This design was run with a modified .lib file in place of the original IHP SG13G2 PDK's. Gate delays, capacitances and power were changed (see the excerpt below), so these are not the results of the original IHP SG13G2. The PDK's .lef, .gds and wire RC files are unchanged.

`config.mk`:
```
export PLATFORM = ihp-sg13g2
export DESIGN_NAME = pulse_gen_multi_flat
export DESIGN_NICKNAME = d
export VERILOG_FILES = /design/src/rtl/pulse_gen_multi_if.sv /design/src/rtl/pulse_gen_multi.sv /design/src/flat_wrapper.sv
export SDC_FILE = /design/constraint.sdc
export NUM_CORES = 1
export LEC_CHECK = 0
export ABC_AREA = 1
export BUFFER_PORTS_ARGS = -buffer_cell sg13g2_buf_2
export CAP_MARGIN = 15
export CORE_MARGIN = 35
export CORE_UTILIZATION = 40
export CTS_CLUSTER_DIAMETER = 50
export CTS_CLUSTER_SIZE = 4
export DETAILED_ROUTE_END_ITERATION = 6
export LIB_FILES = /design/modified/sg13g2_stdcell_typ_1p20V_25C.lib
export MAX_ROUTING_LAYER = Metal4
export PLACE_DENSITY_LB_ADDON = 0.05
export SYNTH_ARGS = -nofsm -noshare
export SYNTH_HDL_FRONTEND = slang
export SYNTH_SLANG_ARGS = --single-unit
```
`constraint.sdc`:
```
create_clock -name clk -period 1.7 [get_ports clk]
set_input_delay 0.17 -clock clk [delete_from_list [all_inputs] [get_ports clk]]
set_output_delay 0.17 -clock clk [all_outputs]
set_load 0.005 [all_outputs]
```
`src/rtl/pulse_gen_multi_if.sv`:
```
// rtl/pulse_gen_multi_if.sv - control/status bundle of the multi-channel tick generator
//
// Ports (master drives controls, slave drives status):
//   en[NUM_CH]     per-channel run enable, level
//   sync_clr       one-cycle strobe restarting all channels phase-aligned
//   cfg_we         divisor write strobe
//   cfg_ch         target channel of the write (out-of-range values ignored)
//   cfg_div        new divisor
//   tick[NUM_CH]   one-cycle pulse once every D cycles
//   sq[NUM_CH]     square wave with period D
//   pend[NUM_CH]   a written divisor is waiting to be applied
interface pulse_gen_multi_if #(
    parameter int NUM_CH = 4,
    parameter int DIV_W  = 32
);
    localparam int CH_W = (NUM_CH > 1) ? $clog2(NUM_CH) : 1;

    logic [NUM_CH-1:0] en;
    logic              sync_clr;
    logic              cfg_we;
    logic [CH_W-1:0]   cfg_ch;
    logic [DIV_W-1:0]  cfg_div;
    logic [NUM_CH-1:0] tick;
    logic [NUM_CH-1:0] sq;
    logic [NUM_CH-1:0] pend;

    modport master (
        output en, sync_clr, cfg_we, cfg_ch, cfg_div,
        input  tick, sq, pend
    );

    modport slave (
        input  en, sync_clr, cfg_we, cfg_ch, cfg_div,
        output tick, sq, pend
    );
endinterface

```
`src/rtl/pulse_gen_multi.sv`:
```
// rtl/pulse_gen_multi.sv - NUM_CH independent programmable tick / square-wave generators
//
// Ports:
//   clk    system clock, rising edge
//   rst_n  asynchronous active-low reset
//   bus    pulse_gen_multi_if slave: en, sync_clr, cfg_we/cfg_ch/cfg_div in;
//          tick, sq, pend out (all outputs registered)
module pulse_gen_multi #(
    parameter int CLK_FREQ = 50_000_000,
    parameter int NUM_CH   = 4,
    parameter int DIV_W    = 32
) (
    input  logic              clk,
    input  logic              rst_n,
    pulse_gen_multi_if.slave  bus
);
    localparam logic [DIV_W-1:0] RST_DIV = DIV_W'(CLK_FREQ);
    localparam logic [DIV_W-1:0] ONE     = DIV_W'(1);

    // Zero-extended so that channel indices beyond NUM_CH never match.
    logic [31:0] cfg_ch_ext;
    assign cfg_ch_ext = 32'(bus.cfg_ch);

    for (genvar g = 0; g < NUM_CH; g++) begin : g_ch
        logic [DIV_W-1:0] act_q, act_d;
        logic [DIV_W-1:0] shd_q, shd_d;
        logic [DIV_W-1:0] cnt_q, cnt_d;
        logic [DIV_W-1:0] last;
        logic             pend_q, pend_d;
        logic             tick_q, tick_d;
        logic             sq_q, sq_d;
        logic             hit, run, wrap;

        assign hit  = bus.cfg_we && (cfg_ch_ext == 32'(g));
        assign run  = bus.en[g] && (act_q != '0);
        assign last = (act_q != '0) ? act_q - ONE : '0;
        // sync_clr outranks the wrap, so a wrap edge coinciding with it is just a restart.
        assign wrap = run && !bus.sync_clr && (cnt_q == last);

        always_comb begin
            act_d  = act_q;
            shd_d  = shd_q;
            pend_d = pend_q;
            cnt_d  = '0;
            tick_d = 1'b0;
            sq_d   = 1'b0;

            if (bus.sync_clr || !run) begin
                // Idle or restart edge: safe point to swap divisors, outputs held low.
                if (pend_q) begin
                    act_d  = shd_q;
                    pend_d = 1'b0;
                end
                if (hit) begin
                    shd_d  = bus.cfg_div;
                    pend_d = 1'b1;
                end
            end else if (wrap) begin
                // Period boundary: a write landing here takes effect directly.
                if (hit) begin
                    act_d  = bus.cfg_div;
                    shd_d  = bus.cfg_div;
                    pend_d = 1'b0;
                end else if (pend_q) begin
                    act_d  = shd_q;
                    pend_d = 1'b0;
                end
                tick_d = 1'b1;
                sq_d   = (act_d >> 1) != '0;
            end else begin
                if (hit) begin
                    shd_d  = bus.cfg_div;
                    pend_d = 1'b1;
                end
                cnt_d = cnt_q + ONE;
                sq_d  = cnt_d < (act_q >> 1);
            end
        end

        always_ff @(posedge clk or negedge rst_n) begin
            if (!rst_n) begin
                act_q  <= RST_DIV;
                shd_q  <= RST_DIV;
                cnt_q  <= '0;
                pend_q <= 1'b0;
                tick_q <= 1'b0;
                sq_q   <= 1'b0;
            end else begin
                act_q  <= act_d;
                shd_q  <= shd_d;
                cnt_q  <= cnt_d;
                pend_q <= pend_d;
                tick_q <= tick_d;
                sq_q   <= sq_d;
            end
        end

        assign bus.tick[g] = tick_q;
        assign bus.sq[g]   = sq_q;
        assign bus.pend[g] = pend_q;
    end
endmodule

```
`src/flat_wrapper.sv`:
```
// flat-port wrapper written by rule: the top's interface ports become plain ports
module pulse_gen_multi_flat 
#(
    parameter int CLK_FREQ = 50_000_000,
    parameter int NUM_CH   = 4,
    parameter int DIV_W    = 32
)
  (clk, rst_n, bus_en, bus_sync_clr, bus_cfg_we, bus_cfg_ch, bus_cfg_div, bus_tick, bus_sq, bus_pend);
  pulse_gen_multi_if #(.NUM_CH(NUM_CH), .DIV_W(DIV_W)) bus_i ();
  input  logic clk;
  input  logic rst_n;
  input wire logic [$bits(bus_i.en)-1:0] bus_en;
  input wire logic [$bits(bus_i.sync_clr)-1:0] bus_sync_clr;
  input wire logic [$bits(bus_i.cfg_we)-1:0] bus_cfg_we;
  input wire logic [$bits(bus_i.cfg_ch)-1:0] bus_cfg_ch;
  input wire logic [$bits(bus_i.cfg_div)-1:0] bus_cfg_div;
  output wire logic [$bits(bus_i.tick)-1:0] bus_tick;
  output wire logic [$bits(bus_i.sq)-1:0] bus_sq;
  output wire logic [$bits(bus_i.pend)-1:0] bus_pend;
  assign bus_i.en = bus_en;
  assign bus_i.sync_clr = bus_sync_clr;
  assign bus_i.cfg_we = bus_cfg_we;
  assign bus_i.cfg_ch = bus_cfg_ch;
  assign bus_i.cfg_div = bus_cfg_div;
  assign bus_tick = bus_i.tick;
  assign bus_sq = bus_i.sq;
  assign bus_pend = bus_i.pend;
  pulse_gen_multi #(.CLK_FREQ(CLK_FREQ), .NUM_CH(NUM_CH), .DIV_W(DIV_W)) u_core (.clk(clk), .rst_n(rst_n), .bus(bus_i));
endmodule
```
`ihp-sg13g2_excerpts/config.mk`:
```
# Some lines of ihp-sg13g2/config.mk
# The design's config.mk overrides what is set with ?=.
export DONT_USE_CELLS += \
sg13g2_lgcp_1 \
sg13g2_sighold \
sg13g2_slgcp_1 \
sg13g2_dfrbp_2
export IO_PLACER_V ?= Metal2
export IO_PLACER_H ?= Metal3
export CORE_MARGIN ?= 17.5
export PLACE_DENSITY ?= 0.65
export MIN_ROUTING_LAYER    ?= Metal2
export MAX_ROUTING_LAYER    ?= Metal5
```
`ihp-sg13g2_excerpts/tech.lef`:
```
# Some lines of ihp-sg13g2/lef/sg13g2_tech.lef
LAYER Metal1
  TYPE ROUTING ;
  DIRECTION HORIZONTAL ;
  PITCH 0.42 ;
  WIDTH 0.16 ;
END Metal1
LAYER Metal2
  TYPE ROUTING ;
  DIRECTION VERTICAL ;
  PITCH 0.48 ;
  WIDTH 0.20 ;
END Metal2
LAYER Metal3
  TYPE ROUTING ;
  DIRECTION HORIZONTAL ;
  PITCH 0.42 ;
  WIDTH 0.20 ;
END Metal3
LAYER Metal4
  TYPE ROUTING ;
  DIRECTION VERTICAL ;
  PITCH 0.48 ;
  WIDTH 0.20 ;
END Metal4
LAYER Metal5
  TYPE ROUTING ;
  DIRECTION HORIZONTAL ;
  PITCH 0.42 ;
  WIDTH 0.20 ;
END Metal5
# Some lines of ihp-sg13g2/lef/sg13g2_stdcell.lef
SITE CoreSite
  CLASS CORE ;
  SIZE 0.48 BY 3.78 ;
END CoreSite
```
`ihp-sg13g2_excerpts/setRC.tcl`:
```
# Some lines of ihp-sg13g2/setRC.tcl
# Resistance in kohm and capacitance in pF, per um of wire. Final timing uses extracted values instead.
set_layer_rc -layer Metal2 -resistance 2.53519E-03 -capacitance 1.69121E-04
set_layer_rc -layer Metal3 -resistance 1.54329E-03 -capacitance 1.82832E-04
set_layer_rc -layer Metal4 -resistance 6.31424E-04 -capacitance 1.66454E-04
set_layer_rc -layer Metal5 -resistance 6.84051E-04 -capacitance 8.57431E-05
set_wire_rc -signal -resistance 2.07259E-03 -capacitance 1.73072E-04
set_wire_rc -clock -resistance 2.48603E-03 -capacitance 1.44812E-04
```
`ihp-sg13g2_excerpts/modified/cells.lib`:
```
/* modified .lib (not the original values) */
/* Excerpt of the modified library that the flow read. Cells: for some kinds of gate, the type with
   the most total area after synthesis of run 1. It also covers part of the worst setup path after
   layout of run 1. Delay tables are given for some arcs of that path, cut to the rows and columns
   near its slews and loads. The other tables are samples, cut to their first index points.
   Everything else is left out. */
/* /design/modified/sg13g2_stdcell_typ_1p20V_25C.lib (modified) */
library (sg13g2_stdcell_typ_1p20V_25C) {
  delay_model : table_lookup;
  capacitive_load_unit (1,pf);
  leakage_power_unit : "1pW";
  time_unit : "1ns";
  voltage_unit : "1V";
  input_threshold_pct_fall : 50;
  input_threshold_pct_rise : 50;
  nom_voltage : 1.2;
  output_threshold_pct_fall : 50;
  output_threshold_pct_rise : 50;
  slew_lower_threshold_pct_fall : 20;
  slew_lower_threshold_pct_rise : 20;
  slew_upper_threshold_pct_fall : 80;
  slew_upper_threshold_pct_rise : 80;
  power_lut_template (POWER_7x7ds1) {
    variable_1 : input_transition_time;
    variable_2 : total_output_net_capacitance;
  }
  lu_table_template (TIMING_DELAY_7x7ds1) {
    variable_1 : input_net_transition;
    variable_2 : total_output_net_capacitance;
  }
  power_lut_template (passive_POWER_7x1ds1) {
    variable_1 : input_transition_time;
  }
  cell (sg13g2_a21oi_1) {
    area : 9.072;
    cell_leakage_power : 80.1339;
    pin (Y) {
      direction : "output";
      function : "!((A1*A2)+B1)";
      timing () {
        related_pin : "A1";
        timing_sense : negative_unate;
        timing_type : combinational;
        cell_rise (TIMING_DELAY_7x7ds1) {
          index_1 ("0.0186, 0.0966");
          index_2 ("0.001, 0.0234, 0.039");
          values ( \
            "0.0445647, 0.169768, 0.255299", \
            "0.0690154, 0.200604, 0.286538" \
          );
        }
      }
    }
    pin (A1) {
      direction : "input";
      capacitance : 0.00301392;
    }
    pin (A2) {
      direction : "input";
      capacitance : 0.00304949;
    }
    pin (B1) {
      direction : "input";
      capacitance : 0.00287829;
    }
  }
  cell (sg13g2_and2_1) {
    area : 9.072;
    cell_leakage_power : 111.464;
    pin (X) {
      direction : "output";
      function : "(A*B)";
      timing () {
        related_pin : "A";
        timing_sense : positive_unate;
        timing_type : combinational;
        cell_rise (TIMING_DELAY_7x7ds1) {
          index_1 ("0.0186, 0.0966");
          index_2 ("0.001, 0.0234, 0.039");
          values ( \
            "0.0377896, 0.0769967, 0.101907", \
            "0.0561377, 0.0958996, 0.120767" \
          );
        }
      }
    }
    pin (A) {
      direction : "input";
      capacitance : 0.00368671;
    }
    pin (B) {
      direction : "input";
      capacitance : 0.00367737;
    }
  }
  cell (sg13g2_buf_1) {
    area : 7.2576;
    cell_leakage_power : 68.3965;
    pin (X) {
      direction : "output";
      function : "A";
    }
    pin (A) {
      direction : "input";
      capacitance : 0.00242183;
    }
  }
  cell (sg13g2_buf_2) {
    area : 9.072;
    pin (X) {
      direction : "output";
      function : "A";
      timing () {
        related_pin : "A";
        timing_sense : positive_unate;
        timing_type : combinational;
        cell_rise (TIMING_DELAY_7x7ds1) {
          index_1 ("0.0186, 0.0966, 0.174");
          index_2 ("0.001, 0.0468");
          values ( \
            "0.0325196, 0.0731972", \
            "0.0542349, 0.0955393", \
            "0.0682851, 0.110449" \
          );
        }
      }
    }
    pin (A) {
      direction : "input";
      capacitance : 0.00280261;
    }
  }
  cell (sg13g2_dfrbpq_1) {
    area : 48.9888;
    cell_leakage_power : 285.889;
    pin (Q) {
      direction : "output";
      function : "IQ";
    }
    pin (CLK) {
      direction : "input";
      capacitance : 0.00329592;
      internal_power () {
        rise_power (passive_POWER_7x1ds1) {
          index_1 ("0.0186, 0.0966");
          values ( \
            "0.0160179, 0.0154577" \
          );
        }
      }
    }
    pin (D) {
      direction : "input";
      capacitance : 0.00168935;
    }
    pin (RESET_B) {
      direction : "input";
      capacitance : 0.00605313;
    }
    ff (IQ,IQN) {
      clear : "RESET_B'";
      clocked_on : "CLK";
      next_state : "D";
    }
  }
  cell (sg13g2_dfrbpq_2) {
    area : 50.8032;
    pin (Q) {
      direction : "output";
      function : "IQ";
      timing () {
        related_pin : "CLK";
        timing_sense : non_unate;
        timing_type : rising_edge;
        cell_fall (TIMING_DELAY_7x7ds1) {
          index_1 ("0.0186, 0.0966");
          index_2 ("0.001, 0.0468, 0.078");
          values ( \
            "0.0867339, 0.119168, 0.137399", \
            "0.106274, 0.13867, 0.156921" \
          );
        }
      }
    }
    pin (CLK) {
      direction : "input";
      capacitance : 0.00330708;
    }
    pin (D) {
      direction : "input";
      capacitance : 0.0016937;
    }
    pin (RESET_B) {
      direction : "input";
      capacitance : 0.00610556;
    }
    ff (IQ,IQN) {
      clear : "RESET_B'";
      clocked_on : "CLK";
      next_state : "D";
    }
  }
  cell (sg13g2_inv_1) {
    area : 5.4432;
    cell_leakage_power : 32.7617;
    pin (Y) {
      direction : "output";
      function : "!(A)";
      timing () {
        related_pin : "A";
        timing_sense : negative_unate;
        timing_type : combinational;
        cell_rise (TIMING_DELAY_7x7ds1) {
          index_1 ("0.0186, 0.0966");
          index_2 ("0.001, 0.0234");
          values ( \
            "0.0141896, 0.0585789", \
            "0.027485, 0.0878915" \
          );
        }
      }
      internal_power () {
        related_pin : "A";
        rise_power (POWER_7x7ds1) {
          index_1 ("0.0186, 0.0966");
          index_2 ("0.001, 0.0234");
          values ( \
            "0.00150319, 0.001933", \
            "0.00150274, 0.00169374" \
          );
        }
      }
    }
    pin (A) {
      direction : "input";
      capacitance : 0.00352696;
    }
  }
  cell (sg13g2_mux2_1) {
    area : 18.144;
    cell_leakage_power : 184.754;
    pin (X) {
      direction : "output";
      function : "(!S*A0)+(S*A1)";
      timing () {
        related_pin : "A0";
        timing_sense : positive_unate;
        timing_type : combinational;
        cell_rise (TIMING_DELAY_7x7ds1) {
          index_1 ("0.0186, 0.0966, 0.174");
          index_2 ("0.001, 0.0234, 0.039");
          values ( \
            "0.055989, 0.106037, 0.137495", \
            "0.081157, 0.13144, 0.162967", \
            "0.0982836, 0.1492, 0.180828" \
          );
        }
      }
    }
    pin (A0) {
      direction : "input";
      capacitance : 0.00258591;
    }
    pin (A1) {
      direction : "input";
      capacitance : 0.00268269;
    }
    pin (S) {
      direction : "input";
      capacitance : 0.00469679;
    }
  }
  cell (sg13g2_nand2_1) {
    area : 7.2576;
    cell_leakage_power : 69.0588;
    pin (Y) {
      direction : "output";
      function : "!(A*B)";
      timing () {
        related_pin : "B";
        timing_sense : negative_unate;
        timing_type : combinational;
        cell_fall (TIMING_DELAY_7x7ds1) {
          index_1 ("0.0186, 0.0966");
          index_2 ("0.001, 0.0234, 0.039");
          values ( \
            "0.0298018, 0.108949, 0.16308", \
            "0.0507402, 0.140301, 0.195099" \
          );
        }
      }
    }
    pin (A) {
      direction : "input";
      capacitance : 0.00277049;
    }
    pin (B) {
      direction : "input";
      capacitance : 0.002859;
    }
  }
  cell (sg13g2_nand2_2) {
    area : 10.8864;
    pin (Y) {
      direction : "output";
      function : "!(A*B)";
      timing () {
        related_pin : "A";
        timing_sense : negative_unate;
        timing_type : combinational;
        cell_fall (TIMING_DELAY_7x7ds1) {
          index_1 ("0.0186, 0.0966, 0.174");
          index_2 ("0.001, 0.0468");
          values ( \
            "0.0235951, 0.109214", \
            "0.0413646, 0.144402", \
            "0.0513905, 0.174967" \
          );
        }
      }
      timing () {
        related_pin : "B";
        timing_sense : negative_unate;
        timing_type : combinational;
        cell_fall (TIMING_DELAY_7x7ds1) {
          index_1 ("0.0966, 0.174");
          index_2 ("0.001, 0.0468, 0.078");
          values ( \
            "0.0487522, 0.14463, 0.201757", \
            "0.0601174, 0.171448, 0.231163" \
          );
        }
      }
    }
    pin (A) {
      direction : "input";
      capacitance : 0.00536796;
    }
    pin (B) {
      direction : "input";
      capacitance : 0.0054846;
    }
  }
  cell (sg13g2_nor2_1) {
    area : 7.2576;
    cell_leakage_power : 60.5342;
    pin (Y) {
      direction : "output";
      function : "!(A+B)";
      internal_power () {
        related_pin : "B";
        rise_power (POWER_7x7ds1) {
          index_1 ("0.0186, 0.0966, 0.174");
          index_2 ("0.001, 0.0234");
          values ( \
            "0.00369289, 0.00438361", \
            "0.00355498, 0.00396486", \
            "0.00380973, 0.00392829" \
          );
        }
      }
    }
    pin (A) {
      direction : "input";
      capacitance : 0.00288865;
    }
    pin (B) {
      direction : "input";
      capacitance : 0.00277311;
    }
  }
  cell (sg13g2_nor2b_1) {
    area : 9.072;
    pin (Y) {
      direction : "output";
      function : "!(A+!B_N)";
      timing () {
        related_pin : "A";
        timing_sense : negative_unate;
        timing_type : combinational;
        cell_rise (TIMING_DELAY_7x7ds1) {
          index_1 ("0.0186, 0.0966");
          index_2 ("0.001, 0.0234");
          values ( \
            "0.0204868, 0.097491", \
            "0.0337874, 0.117949" \
          );
        }
      }
    }
    pin (A) {
      direction : "input";
      capacitance : 0.00277731;
    }
    pin (B_N) {
      direction : "input";
      capacitance : 0.00215263;
    }
  }
  cell (sg13g2_o21ai_1) {
    area : 9.072;
    cell_leakage_power : 63.32;
    pin (Y) {
      direction : "output";
      function : "!((A1+A2)*B1)";
      timing () {
        related_pin : "A1";
        timing_sense : negative_unate;
        timing_type : combinational;
        cell_rise (TIMING_DELAY_7x7ds1) {
          index_1 ("0.0186, 0.0966");
          index_2 ("0.001, 0.0234, 0.039");
          values ( \
            "0.0534732, 0.178902, 0.264787", \
            "0.0762786, 0.204826, 0.290938" \
          );
        }
      }
    }
    pin (A1) {
      direction : "input";
      capacitance : 0.00370871;
    }
    pin (A2) {
      direction : "input";
      capacitance : 0.00367466;
    }
    pin (B1) {
      direction : "input";
      capacitance : 0.00353059;
    }
  }
  cell (sg13g2_or4_1) {
    area : 14.5152;
    cell_leakage_power : 58.3312;
    pin (X) {
      direction : "output";
      function : "(A+B+C+D)";
      timing () {
        related_pin : "A";
        timing_sense : positive_unate;
        timing_type : combinational;
        cell_rise (TIMING_DELAY_7x7ds1) {
          index_1 ("0.0186, 0.0966, 0.174");
          index_2 ("0.001, 0.0234, 0.039");
          values ( \
            "0.0412055, 0.0836865, 0.110639", \
            "0.0674843, 0.109872, 0.136834", \
            "0.0856434, 0.128784, 0.155648" \
          );
        }
      }
    }
    pin (A) {
      direction : "input";
      capacitance : 0.00263961;
    }
    pin (B) {
      direction : "input";
      capacitance : 0.00254709;
    }
    pin (C) {
      direction : "input";
      capacitance : 0.00251368;
    }
    pin (D) {
      direction : "input";
      capacitance : 0.00242994;
    }
  }
  cell (sg13g2_xnor2_1) {
    area : 14.5152;
    cell_leakage_power : 161.657;
    pin (Y) {
      direction : "output";
      function : "!(A^B)";
      timing () {
        related_pin : "A";
        timing_sense : non_unate;
        timing_type : combinational;
        cell_rise (TIMING_DELAY_7x7ds1) {
          index_1 ("0.0186, 0.0966, 0.174");
          index_2 ("0.001, 0.0234");
          values ( \
            "0.0478686, 0.164045", \
            "0.0721053, 0.192353", \
            "0.0871615, 0.216803" \
          );
        }
      }
    }
    pin (A) {
      direction : "input";
      capacitance : 0.00685858;
    }
    pin (B) {
      direction : "input";
      capacitance : 0.00620774;
    }
  }
}
```
The following results are with the modified .lib, not the original.
* Word level (Yosys, flattened, before mapping)
Index checks and enable logic that the tools add are counted.
** Word-level totals
- Bits in registers :: 396
- Input port bits :: 42
- Output and inout bits :: 12
- Logic and storage cells :: 153
** Cells by class
- $add $sub $neg :: 8
- $lt $le $gt $ge :: 4
- Equality and inequality tests :: 7
- Muxes and demuxes :: 68
- Reductions and logical operators :: 42
** Operators by type and width (count)
- 32-bit two-way mux :: 36
- 32-bit nonzero test :: 8
- 32-bit by 1-bit adder with 32-bit output, second input constant :: 4
- 32-bit == test :: 4
- 32-bit by 31-bit < comparator with 1-bit output :: 4
- 32-bit by 1-bit subtractor with 32-bit output, second input constant :: 4
- 32-bit logical NOT :: 1
- 1-bit two-way mux :: 32
- 1-bit logical AND :: 16
- 3-bit nonzero test :: 4
- 2-bit nonzero test :: 4
- 1-bit logical NOT :: 5
- 2-bit == test, second input constant :: 2
- 1-bit logical OR :: 4
- 2-bit by 1-bit == test with 1-bit output, second input constant :: 1

* Depth between registers and ports, before layout
Gate-level depths: netlist of run 1.
- Depth after elaboration :: 9
- Depth in mapped cells :: 40
- Gate-level depth less buffers :: 39

* Least setup slack after synthesis of run 1
OpenSTA, ideal clock, no wires.
- Path kind :: register -> register
- From :: register u_core.g_ch[2].act_q[0]
- To :: register u_core.g_ch[2].act_q[0]
- Setup time :: 0.060 ns
- Arrival time :: 1.580 ns
- Required time :: 1.640 ns
- Slack :: 0.060 ns
- Cell stages (with the launch flop) :: 30
- Buffers on the path :: 5
- Period minus slack after synthesis :: 1.640 ns
- Cells stage by stage :: dfrbpq_1 -> buf_4 -> nor2_2 -> inv_1 -> nor3_2 -> nand2_2 -> nor3_2 -> nand2_2 -> nor3_2 -> nand3_1 -> buf_1 -> nor3_2 -> nand2_2 -> nor3_2 -> nand2_2 -> nor2_2 -> nand2_2 -> nor2_1 -> nand2_2 -> nor2_1 -> nor2_1 -> xnor2_1 -> nand4_1 -> nor3_2 -> buf_16 -> nor2_1 -> buf_4 -> buf_4 -> nor3_1 -> nor2_1
** On the way
- Word-level cells in the longest chain between the ends :: 6
- Elaborated cells on any way between the ends :: 16
- Those cells by class :: add/sub: 1; eq/ne: 1; mux: 7; reduce/logical: 7
** RTL lines
- from (decl) :: line pulse_gen_multi.sv:25 : logic [DIV_W-1:0] act_q, act_d;
- from (signal assigned) :: line pulse_gen_multi.sv:89 : act_q <= act_d;
- branches (longest 6 deep; another with 32-bit by 1-bit subtractor with 32-bit output)
Several ways; the timed one is not identified. The select of a mux whose other input is x is not followed.
A chain may end at the register's enable or synchronous reset.

* Final worst setup path of run 1
- From :: register u_core.g_ch[0].act_q[1]
- To :: register u_core.g_ch[0].sq_q
** On the way
- Word-level cells in the longest chain between the ends :: 7
- Elaborated cells on any way between the ends :: 17
- Those cells by class :: add/sub: 1; order compare: 1; eq/ne: 1; mux: 7; reduce/logical: 7
** RTL lines
- from (decl) :: line pulse_gen_multi.sv:25
- from (signal assigned) :: line pulse_gen_multi.sv:89
- branches (longest 6 deep; another with 32-bit by 1-bit subtractor with 32-bit output)
- 1-bit two-way mux * :: line pulse_gen_multi.sv:48 : if (bus.sync_clr || !run) begin
- named net u_core.g_ch[0].sq_d :: line pulse_gen_multi.sv:31 : logic sq_q, sq_d;
- to (signal assigned) :: line pulse_gen_multi.sv:94 : sq_q <= sq_d;
- to (decl) :: line pulse_gen_multi.sv:31
Mark *: on every way through the listed nets, which the timed path passes. The select of a mux whose other input is x is not followed.

* Cells and area after synthesis of run 1, for the excerpt's cell types
** Instances and area
- dfrbpq_1 :: count 396, area 19399.6 µm²
- nor2_1 :: count 1659, area 12040.4 µm²
- inv_1 :: count 872, area 4746.5 µm²
- a21oi_1 :: count 479, area 4345.5 µm²
- nor2b_1 :: count 210, area 1905.1 µm²
- buf_1 :: count 236, area 1712.8 µm²
- xnor2_1 :: count 110, area 1596.7 µm²
- nand2_1 :: count 153, area 1110.4 µm²
- o21ai_1 :: count 54, area 489.9 µm²
- nand2_2 :: count 37, area 402.8 µm²
- and2_1 :: count 35, area 317.5 µm²
- buf_2 :: count 21, area 190.5 µm²
- or4_1 :: count 6, area 87.1 µm²
- mux2_1 :: count 1, area 18.1 µm²
- types not in the excerpt (24) :: count 676, area 7923.2 µm²
- all cells :: count 4945, area 56286.1 µm²

* Slew, load and delay along the final worst setup path of run 1
Extracted parasitics: loads include the wires, and delays are computed at the effective capacitance, not at the whole load.
** Start of the path
- Path kind :: register -> register
- Launch clock arrival :: 0.2138 ns
** Arcs
- dfrbpq_2 :: arc CLK->Q, transitions rise->fall, input wire delay 0.0000 ns, slew at the input 0.0107 ns, fanout 3, load capacitance 0.0191 pF, arc delay 0.0975 ns, output arrival 0.3112 ns
- nor2_2 :: arc A->Y, transitions fall->rise, input wire delay 0.0002 ns, slew at the input 0.0218 ns, fanout 2, load capacitance 0.0095 pF, arc delay 0.0382 ns, output arrival 0.3495 ns
- nand2_2 :: arc A->Y, transitions rise->fall, input wire delay 0.0001 ns, slew at the input 0.0322 ns, fanout 1, load capacitance 0.0096 pF, arc delay 0.0433 ns, output arrival 0.3929 ns
- nor4_2 :: arc D->Y, transitions fall->rise, input wire delay 0.0002 ns, slew at the input 0.0353 ns, fanout 2, load capacitance 0.0158 pF, arc delay 0.0910 ns, output arrival 0.4840 ns
- nand2_2 :: arc A->Y, transitions rise->fall, input wire delay 0.0004 ns, slew at the input 0.1084 ns, fanout 2, load capacitance 0.0122 pF, arc delay 0.0689 ns, output arrival 0.5533 ns
- nor4_2 :: arc D->Y, transitions fall->rise, input wire delay 0.0001 ns, slew at the input 0.0515 ns, fanout 2, load capacitance 0.0147 pF, arc delay 0.0903 ns, output arrival 0.6437 ns
- nand2_2 :: arc A->Y, transitions rise->fall, input wire delay 0.0003 ns, slew at the input 0.1041 ns, fanout 2, load capacitance 0.0128 pF, arc delay 0.0694 ns, output arrival 0.7134 ns
- nor4_2 :: arc D->Y, transitions fall->rise, input wire delay 0.0002 ns, slew at the input 0.0523 ns, fanout 2, load capacitance 0.0140 pF, arc delay 0.0880 ns, output arrival 0.8016 ns
- nand2_2 :: arc B->Y, transitions rise->fall, input wire delay 0.0002 ns, slew at the input 0.1009 ns, fanout 2, load capacitance 0.0077 pF, arc delay 0.0636 ns, output arrival 0.8654 ns
- buf_1 :: arc A->X, transitions fall->fall, input wire delay 0.0000 ns, slew at the input 0.0360 ns, fanout 1, load capacitance 0.0062 pF, arc delay 0.0422 ns, output arrival 0.9077 ns
- nor3_2 :: arc C->Y, transitions fall->rise, input wire delay 0.0001 ns, slew at the input 0.0168 ns, fanout 2, load capacitance 0.0156 pF, arc delay 0.0646 ns, output arrival 0.9723 ns
- buf_2 :: arc A->X, transitions rise->rise, input wire delay 0.0002 ns, slew at the input 0.0758 ns, fanout 5, load capacitance 0.0258 pF, arc delay 0.0706 ns, output arrival 1.0431 ns
- (+8 left out)
- nand3_1 :: arc A->Y, transitions rise->fall, input wire delay 0.0001 ns, slew at the input 0.0445 ns, fanout 1, load capacitance 0.0063 pF, arc delay 0.0727 ns, output arrival 1.3766 ns
- nor3_1 :: arc A->Y, transitions fall->rise, input wire delay 0.0001 ns, slew at the input 0.0653 ns, fanout 1, load capacitance 0.0046 pF, arc delay 0.0723 ns, output arrival 1.4489 ns
- nand2_1 :: arc B->Y, transitions rise->fall, input wire delay 0.0000 ns, slew at the input 0.0560 ns, fanout 1, load capacitance 0.0054 pF, arc delay 0.0565 ns, output arrival 1.5054 ns
- nor2b_1 :: arc A->Y, transitions fall->rise, input wire delay 0.0001 ns, slew at the input 0.0393 ns, fanout 1, load capacitance 0.0062 pF, arc delay 0.0423 ns, output arrival 1.5478 ns
- nand2_2 :: arc A->Y, transitions rise->fall, input wire delay 0.0001 ns, slew at the input 0.0408 ns, fanout 1, load capacitance 0.0101 pF, arc delay 0.0467 ns, output arrival 1.5945 ns
- nor3_2 :: arc C->Y, transitions fall->rise, input wire delay 0.0002 ns, slew at the input 0.0377 ns, fanout 2, load capacitance 0.0200 pF, arc delay 0.0800 ns, output arrival 1.6747 ns
- buf_2 :: arc A->X, transitions rise->rise, input wire delay 0.0005 ns, slew at the input 0.0901 ns, fanout 1, load capacitance 0.0206 pF, arc delay 0.0700 ns, output arrival 1.7452 ns
- buf_16 :: arc A->X, transitions rise->rise, input wire delay 0.0003 ns, slew at the input 0.0312 ns, fanout 8, load capacitance 0.1319 pF, arc delay 0.0501 ns, output arrival 1.7956 ns
- buf_8 :: arc A->X, transitions rise->rise, input wire delay 0.0008 ns, slew at the input 0.0264 ns, fanout 2, load capacitance 0.0139 pF, arc delay 0.0375 ns, output arrival 1.8339 ns
- nand2_2 :: arc A->Y, transitions rise->fall, input wire delay 0.0001 ns, slew at the input 0.0120 ns, fanout 1, load capacitance 0.0064 pF, arc delay 0.0320 ns, output arrival 1.8660 ns
- nor2b_1 :: arc B_N->Y, transitions fall->fall, input wire delay 0.0001 ns, slew at the input 0.0282 ns, fanout 1, load capacitance 0.0055 pF, arc delay 0.0428 ns, output arrival 1.9089 ns
- inv_1 :: arc A->Y, transitions fall->rise, input wire delay 0.0000 ns, slew at the input 0.0178 ns, fanout 1, load capacitance 0.0054 pF, arc delay 0.0228 ns, output arrival 1.9317 ns
** End of the path
- Arrival time :: 1.9318 ns
- Required time :: 1.8572 ns
- Slack :: -0.0746 ns

The following results are with the modified .lib, not the original.
==> results of run 1 <==
-- worst max path at each step --
stage	slack (ns)	cells after the start	to
after floorplan	0.06	29	u_core.g_ch[2].act_q[0]
after global placement	-0.19	27	u_core.g_ch[0].cnt_q[27]
final	-0.07	31	u_core.g_ch[0].sq_q
after global routing	-0.21	31	u_core.g_ch[0].act_q[6]
after detailed placement	-0.18	27	u_core.g_ch[0].cnt_q[27]
after CTS	-0.12	30	u_core.g_ch[0].act_q[0]
-- state kept, by name, summed over array words and instances, names as in the netlist --
register	flops
u_core.g_ch.act_q	128
u_core.g_ch.cnt_q	128
u_core.g_ch.shd_q	128
u_core.g_ch.pend_q	4
u_core.g_ch.sq_q	4
u_core.g_ch.tick_q	4
-- power by group --
group          internal [W]  switching [W]
clock                0.0149        0.00542
sequential           0.0205       0.000568
combinational       0.00438        0.00475
-- cell usage in the layout (no fill, tap or decap), drive strengths merged, types with 110 or more instances in the layout --
cell and count:
nor3 306, xnor2 110, nand2 190, nor2b 212, buf 1161, a21oi 479
nor2 1674, inv 927, nor4 115, dfrbpq 396
-- through the flow --
| step | total power, W | setup slack, ns | cells |
|---|---|---|---|
| after floorplan | 0.0266 | 0.0599 | 4945 |
| after global placement | 0.0291 | -0.187 | 5480 |
| after detailed placement | 0.0291 | -0.180 | 5480 |
| after CTS | 0.0500 | -0.117 | 5778 |
| after global routing | 0.0522 | -0.214 | 5835 |
| final | 0.0505 | -0.0746 | 5835 |
-- layer usage --
metal	wire length, µm	part of all wire	up-vias	GRT usage
Metal5	0	0	-	-
Metal4	2970	0.021	0	0.000293
Metal3	65300	0.45	426	0.157
Metal2	75200	0.52	14100	0.219
Metal1	-	-	17300	-
-- repair_timing --
item	CTS	global route
gates resized for setup	282	392
setup endpoints to repair	243	268
pin swaps	72	152
endpoints found under the hold margin	0	0
setup buffers	92	71
-- critical path, delay by kind of cell, from the launching register on --
kind	cells	cell delay (ns)
flip-flops	1	0.10
AND/OR/NAND/NOR	24	1.29
buffers and inverters	7	0.31
-- cell families after synthesis --
group	synth area share
muxes	0.000322
DFF	0.345
and+or+nand+nor	0.390
buffers and inverters	0.139
AOI/OAI and AO/OA	0.0949
xor gates and xnor gates	0.0302
-- cell type report --
cell class / instances / area [µm²]
clock inverter: 39 / 247
timing repair buffer: 984 / 9870
clock buffer: 177 / 8030
multi-input combinational: 3351 / 31100
fill: 8433 / 65200
inverter: 888 / 5010
sequential: 396 / 19400
==> impl_metrics.py, run 1 <==
metrics = {
    "synth": {
        "yosysWarnings": 1,
        "netlist_instances": 4945,
        "ys.flop_type": "dfrbpq_1",
        "synth_top_area_frac": 0.345,
        "synth_seq_area_share": 0.345,
        "synth_seq_cells": 396,
        "synth_commonest_cells": "nor2_1, inv_1, a21oi_1",
        "yosys.area.top_type": "dfrbpq_1",
        "synth_area_leaders": "dfrbpq_1, nor2_1, inv_1",
        "synth_most_common_cell": "nor2_1",
        "ys_types": 38,
        "syn_nets": 4987,
        "avgSynthCellArea_um2": 11.4,
        "synthesis.area_um2": 56300,
    },
    "sta": {
        "report.final.slew_viol_count": 0,
        "skew_ns": 0.00772,
        "setup-tns-final_ns": -3.40,
        "rsz0062_at_grt": "yes",
        "slew-limit-headroom": 0.914,
        "whs_ns": 0.0792,
        "drv_fanout": 1,
        "setup_viol": 136,
        "hold_violations": 0,
        "period_minus_slack_ns": 1.77,
        "clock.fmax_mhz": 564,
        "final.period_utilization": 1.04,
        "worst_pin_slew_ns": 0.216,
        "setup_ws_ns": -0.0746,
    },
    "outcome": {
        "status": "finished, violations left",
        "violations": "fanout limit, setup timing",
    },
    "final_layout": {
        "final_area_um2": 73700,
        "fin_util": 0.531,
        "fin_nets": 5827,
        "n_antenna_cell": 0,
        "area_growth_pct": 30.9,
        "drive_gt1_frac": 0.182,
    },
    "worst_setup_path": {
        "crit_path_frequent_cell": "nand2_2",
        "cp-startpoint": "u_core.g_ch[0].act_q[1]",
        "r2r_end": "u_core.g_ch[0].sq_q",
        "cp_slowest_cell": "dfrbpq_2",
        "worst_ep_arrival_time_ns": 1.93,
        "crit_path_end_kind": "flop",
        "ff2ff_setup_slack_ns": -0.07,
        "critical_path_class": "reg -> reg",
        "reg2reg_from": "u_core.g_ch[0].act_q[1]",
        "reg2reg_depth": 31,
        "critical-path-max-stage-delay_ns": 0.10,
        "critPathLaunchType": "flop",
        "path_max_fanout": 8,
        "required_ns": 1.86,
    },
    "die": {
        "core.rowCount": 98,
        "dieWidth_um": 445,
        "tapCellCount": 0,
        "initial_core_util": 0.405,
        "pin_count": 54,
        "core_um2": 139000,
        "dieArea_um2": 198000,
        "fp.dieH_um": 445,
    },
    "clocking": {
        "clkTransAtPathRegs_ns": 0.01,
        "cts_tree": "built",
        "cts_hold_buf": 0,
        "cts_buffers": 164,
        "cts.htree.levels": 5,
        "cts_max_path_buffers": 4,
        "clock-sinks": 396,
        "clock_latency_ns": 0.22,
        "root_buffer": "buf_16",
    },
    "place": {
        "dp_hpwl_um": 115000,
        "place_congestion": 0.598,
        "port_buffers": 53,
        "place_area_um2": 60300,
    },
    "power": {
        "ir_drop_v": 0.0255,
        "power.density_nw_per_um2": 685,
        "p_leak_nw": 3630,
    },
    "min_path": {
        "hp-start": "bus_cfg_div[0]",
        "holdPathStages": 3,
        "min_to": "u_core.g_ch[1].shd_q[0]",
        "hold_class": "in -> reg",
    },
    "drt": {
        "routedWlPerCell_um": 24.6,
        "viasPerCell": 5.46,
        "dr.pass1.iters": 5,
        "drt-total-wl_um": 143000,
        "drt_drc_violations_left": 0,
        "dr.first_iter.drc_count": 1297,
        "vias": 31800,
        "postRouteAntennaNets": 0,
    },
    "run": {
        "drv_cap": 0,
    },
    "grt": {
        "grt_pass1_wl_um": 219000,
        "overflow": 0,
        "grt_max_degree": 17,
        "grtUsageTotal": 0.128,
        "antenna_found_initial": 0,
        "grt_pass1_vias": 32800,
    },
}
(Power assumes the default switching activity.)
==> inputs of run 2 (changes only) <==
- PLACE_DENSITY: unset -> 0.68
- PLACE_DENSITY_LB_ADDON: 0.05 -> unset
The following results are with the modified .lib, not the original.
==> run 2 against run 1 <==
The flow still finishes with violations (fanout limit, setup timing). Critical path depth is 2 lower. Maximum frequency rose by 1.6%. Flip-flop and latch count unchanged. Count of clock-buffer cells in the layout down 48. Final area decreased by 4.6%. Power decreased by 11%. Largest power group unchanged. Highest routed layer unchanged.
==> impl_metrics.py, run 2 (synthesis gave the netlist of run 1 again) <==
metrics = {
    "grt": {
        "overflow": 0,
        "antenna_found_initial": 0,
        "grt_util_metal4": 0.00327,
        "grt_use_metal2": 0.198,
        "grtUsageTotal": 0.117,
        "grt_pass1_vias": 31500,
        "grt_max_degree": 17,
        "metal3_usage": 0.143,
        "busiest_layer": "Metal2",
        "grt_pass1_wl_um": 204000,
    },
    "worst_setup_path": {
        "worst_ep_arrival_time_ns": 1.88,
        "critical-path-max-stage-delay_ns": 0.10,
        "crit_path_end_kind": "flop",
        "ff2ff_setup_slack_ns": -0.05,
        "cp-startpoint": "u_core.g_ch[1].act_q[0]",
        "path_max_fanout": 8,
        "required_ns": 1.83,
        "critical_path_class": "reg -> reg",
        "critPathLaunchType": "flop",
        "cp_slowest_cell": "xnor2_1",
        "reg2reg_from": "u_core.g_ch[1].act_q[0]",
    },
    "place": {
        "place_area_um2": 59300,
        "place_ws_ns": -0.106,
        "port_buffers": 53,
        "dp_hpwl_um": 105000,
        "place_congestion": 0.627,
        "dp_cells": 5357,
    },
    "sta": {
        "setup_ws_ns": -0.0474,
        "worst_pin_slew_ns": 0.243,
        "hold_violations": 0,
        "report.final.slew_viol_count": 0,
        "slew-limit-headroom": 0.903,
        "whs_ns": 0.131,
        "skew_ns": 0.00674,
        "final.period_utilization": 1.03,
        "drv_fanout": 1,
        "period_minus_slack_ns": 1.75,
        "setup_viol": 150,
        "rsz0062_at_grt": "yes",
        "clock.fmax_mhz": 572,
    },
    "min_path": {
        "hold_class": "in -> reg",
        "hp-start": "bus_cfg_div[0]",
    },
    "final_layout": {
        "n_antenna_cell": 0,
        "final_common_cell": "nor2_1",
        "top_regs": "u_core.g_ch.act_q: 128 flops, u_core.g_ch.cnt_q: 128 flops, u_core.g_ch.shd_q: 128 flops",
        "fin_nets": 5650,
        "layout_common_cells": "nor2_1, inv_1, buf_1",
        "area_growth_pct": 24.9,
        "fin_cells": 5640,
        "final_area_um2": 70300,
        "num-fill-cells": 8259,
        "drive_gt1_frac": 0.181,
    },
    "drt": {
        "dr.pass1.iters": 4,
        "routedWlPerCell_um": 23.9,
        "postRouteAntennaNets": 0,
        "drt_drc_violations_left": 0,
        "dr.first_iter.drc_count": 1796,
        "viasPerCell": 5.73,
        "vias": 32300,
        "drt-total-wl_um": 135000,
    },
    "power": {
        "clkPwrFrac": 0.338,
        "p_seq_frac": 0.466,
        "p_leak_nw": 3820,
        "combPwrFrac": 0.196,
        "p_sw_w": 0.00965,
        "internal-power_w": 0.0355,
        "swShare": 0.214,
        "ir_drop_v": 0.00991,
        "power.density_nw_per_um2": 643,
    },
    "die": {
        "tapCellCount": 0,
        "core_um2": 139000,
        "pin_count": 54,
        "initial_core_util": 0.405,
        "dieArea_um2": 198000,
        "dieWidth_um": 445,
        "fp.dieH_um": 445,
        "core.rowCount": 98,
    },
    "clocking": {
        "cts_hold_buf": 0,
        "clkTransAtPathRegs_ns": 0.01,
        "clock-sinks": 396,
        "cts_buffers": 127,
        "cts_tree": "built",
        "clock_latency_ns": 0.19,
        "root_buffer": "buf_16",
        "cts.htree.levels": 4,
        "cts_max_path_buffers": 3,
    },
    "outcome": {
        "violations": "fanout limit, setup timing",
        "status": "finished, violations left",
    },
    "run": {
        "drv_cap": 0,
    },
}
## run 2: what timing repair did
action	4_1_cts	5_1_grt
pin swaps	78	170
endpoints found under the setup margin	249	267
resized for setup	242	456
setup buffers	62	91
## run 2: power groups by stage
| stage | logic (W) | clock network, W | registers [W] |
|---|---|---|---|
| final | 0.00886 | 0.0153 | 0.0210 |
| after global routing | 0.00971 | 0.0157 | 0.0211 |
| after floorplan | 0.00591 | 0 | 0.0207 |
| after CTS | 0.00813 | 0.0153 | 0.0210 |
| after global placement | 0.00765 | 0 | 0.0211 |
| after detailed placement | 0.00773 | 0 | 0.0211 |
## run 2: metal layers
metal   wire (µm)  up-vias
Metal1          -    16900
Metal2      67900    14500
Metal3      60500      942
Metal4       6190        0
Metal5          0        -
## run 2: worst paths after layout
| check | depth (start not counted) | end |
|---|---|---|
| min in group asynchronous | 2 | u_core.g_ch[3].cnt_q[2] |
| setup reg to reg | 29 | u_core.g_ch[1].act_q[16] |
| setup / recovery | 29 | u_core.g_ch[1].act_q[16] |
| max in group asynchronous | 5 | u_core.g_ch[0].cnt_q[29] |
| hold reg to reg | 1 | u_core.g_ch[3].cnt_q[0] |
| hold / removal | 3 | u_core.g_ch[1].shd_q[0] |
## run 2: metrics by stage
step | TNS, ns | power [W] | utilization
detailed placement | -8.99 | 0.0288 | 0.427
global placement | -6.22 | 0.0287 | 0.427
CTS | -2.35 | 0.0444 | 0.485
finish | -2.10 | 0.0452 | 0.506
floorplan | 0 | 0.0266 | -
global route | -36.94 | 0.0466 | 0.506
## run 2: final cells by class
| cell class | instances | area (µm²) | share of cell area |
|---|---|---|---|
| Clock buffer | 129 | 5850 | 0.0832 |
| Clock inverter | 32 | 196 | 0.00279 |
| Inverter | 888 | 5020 | 0.0714 |
| Multi-Input combinational cell | 3351 | 31200 | 0.444 |
| Sequential cell | 396 | 19400 | 0.276 |
| Timing Repair Buffer | 844 | 8600 | 0.122 |
## run 2: critical path: cells and delay by family, from the launching register on
kind,cells,cell delay (ns)
AND/OR/NAND/NOR,19,1.08
XOR/XNOR,1,0.10
buffers and inverters,9,0.38
flip-flops,1,0.09
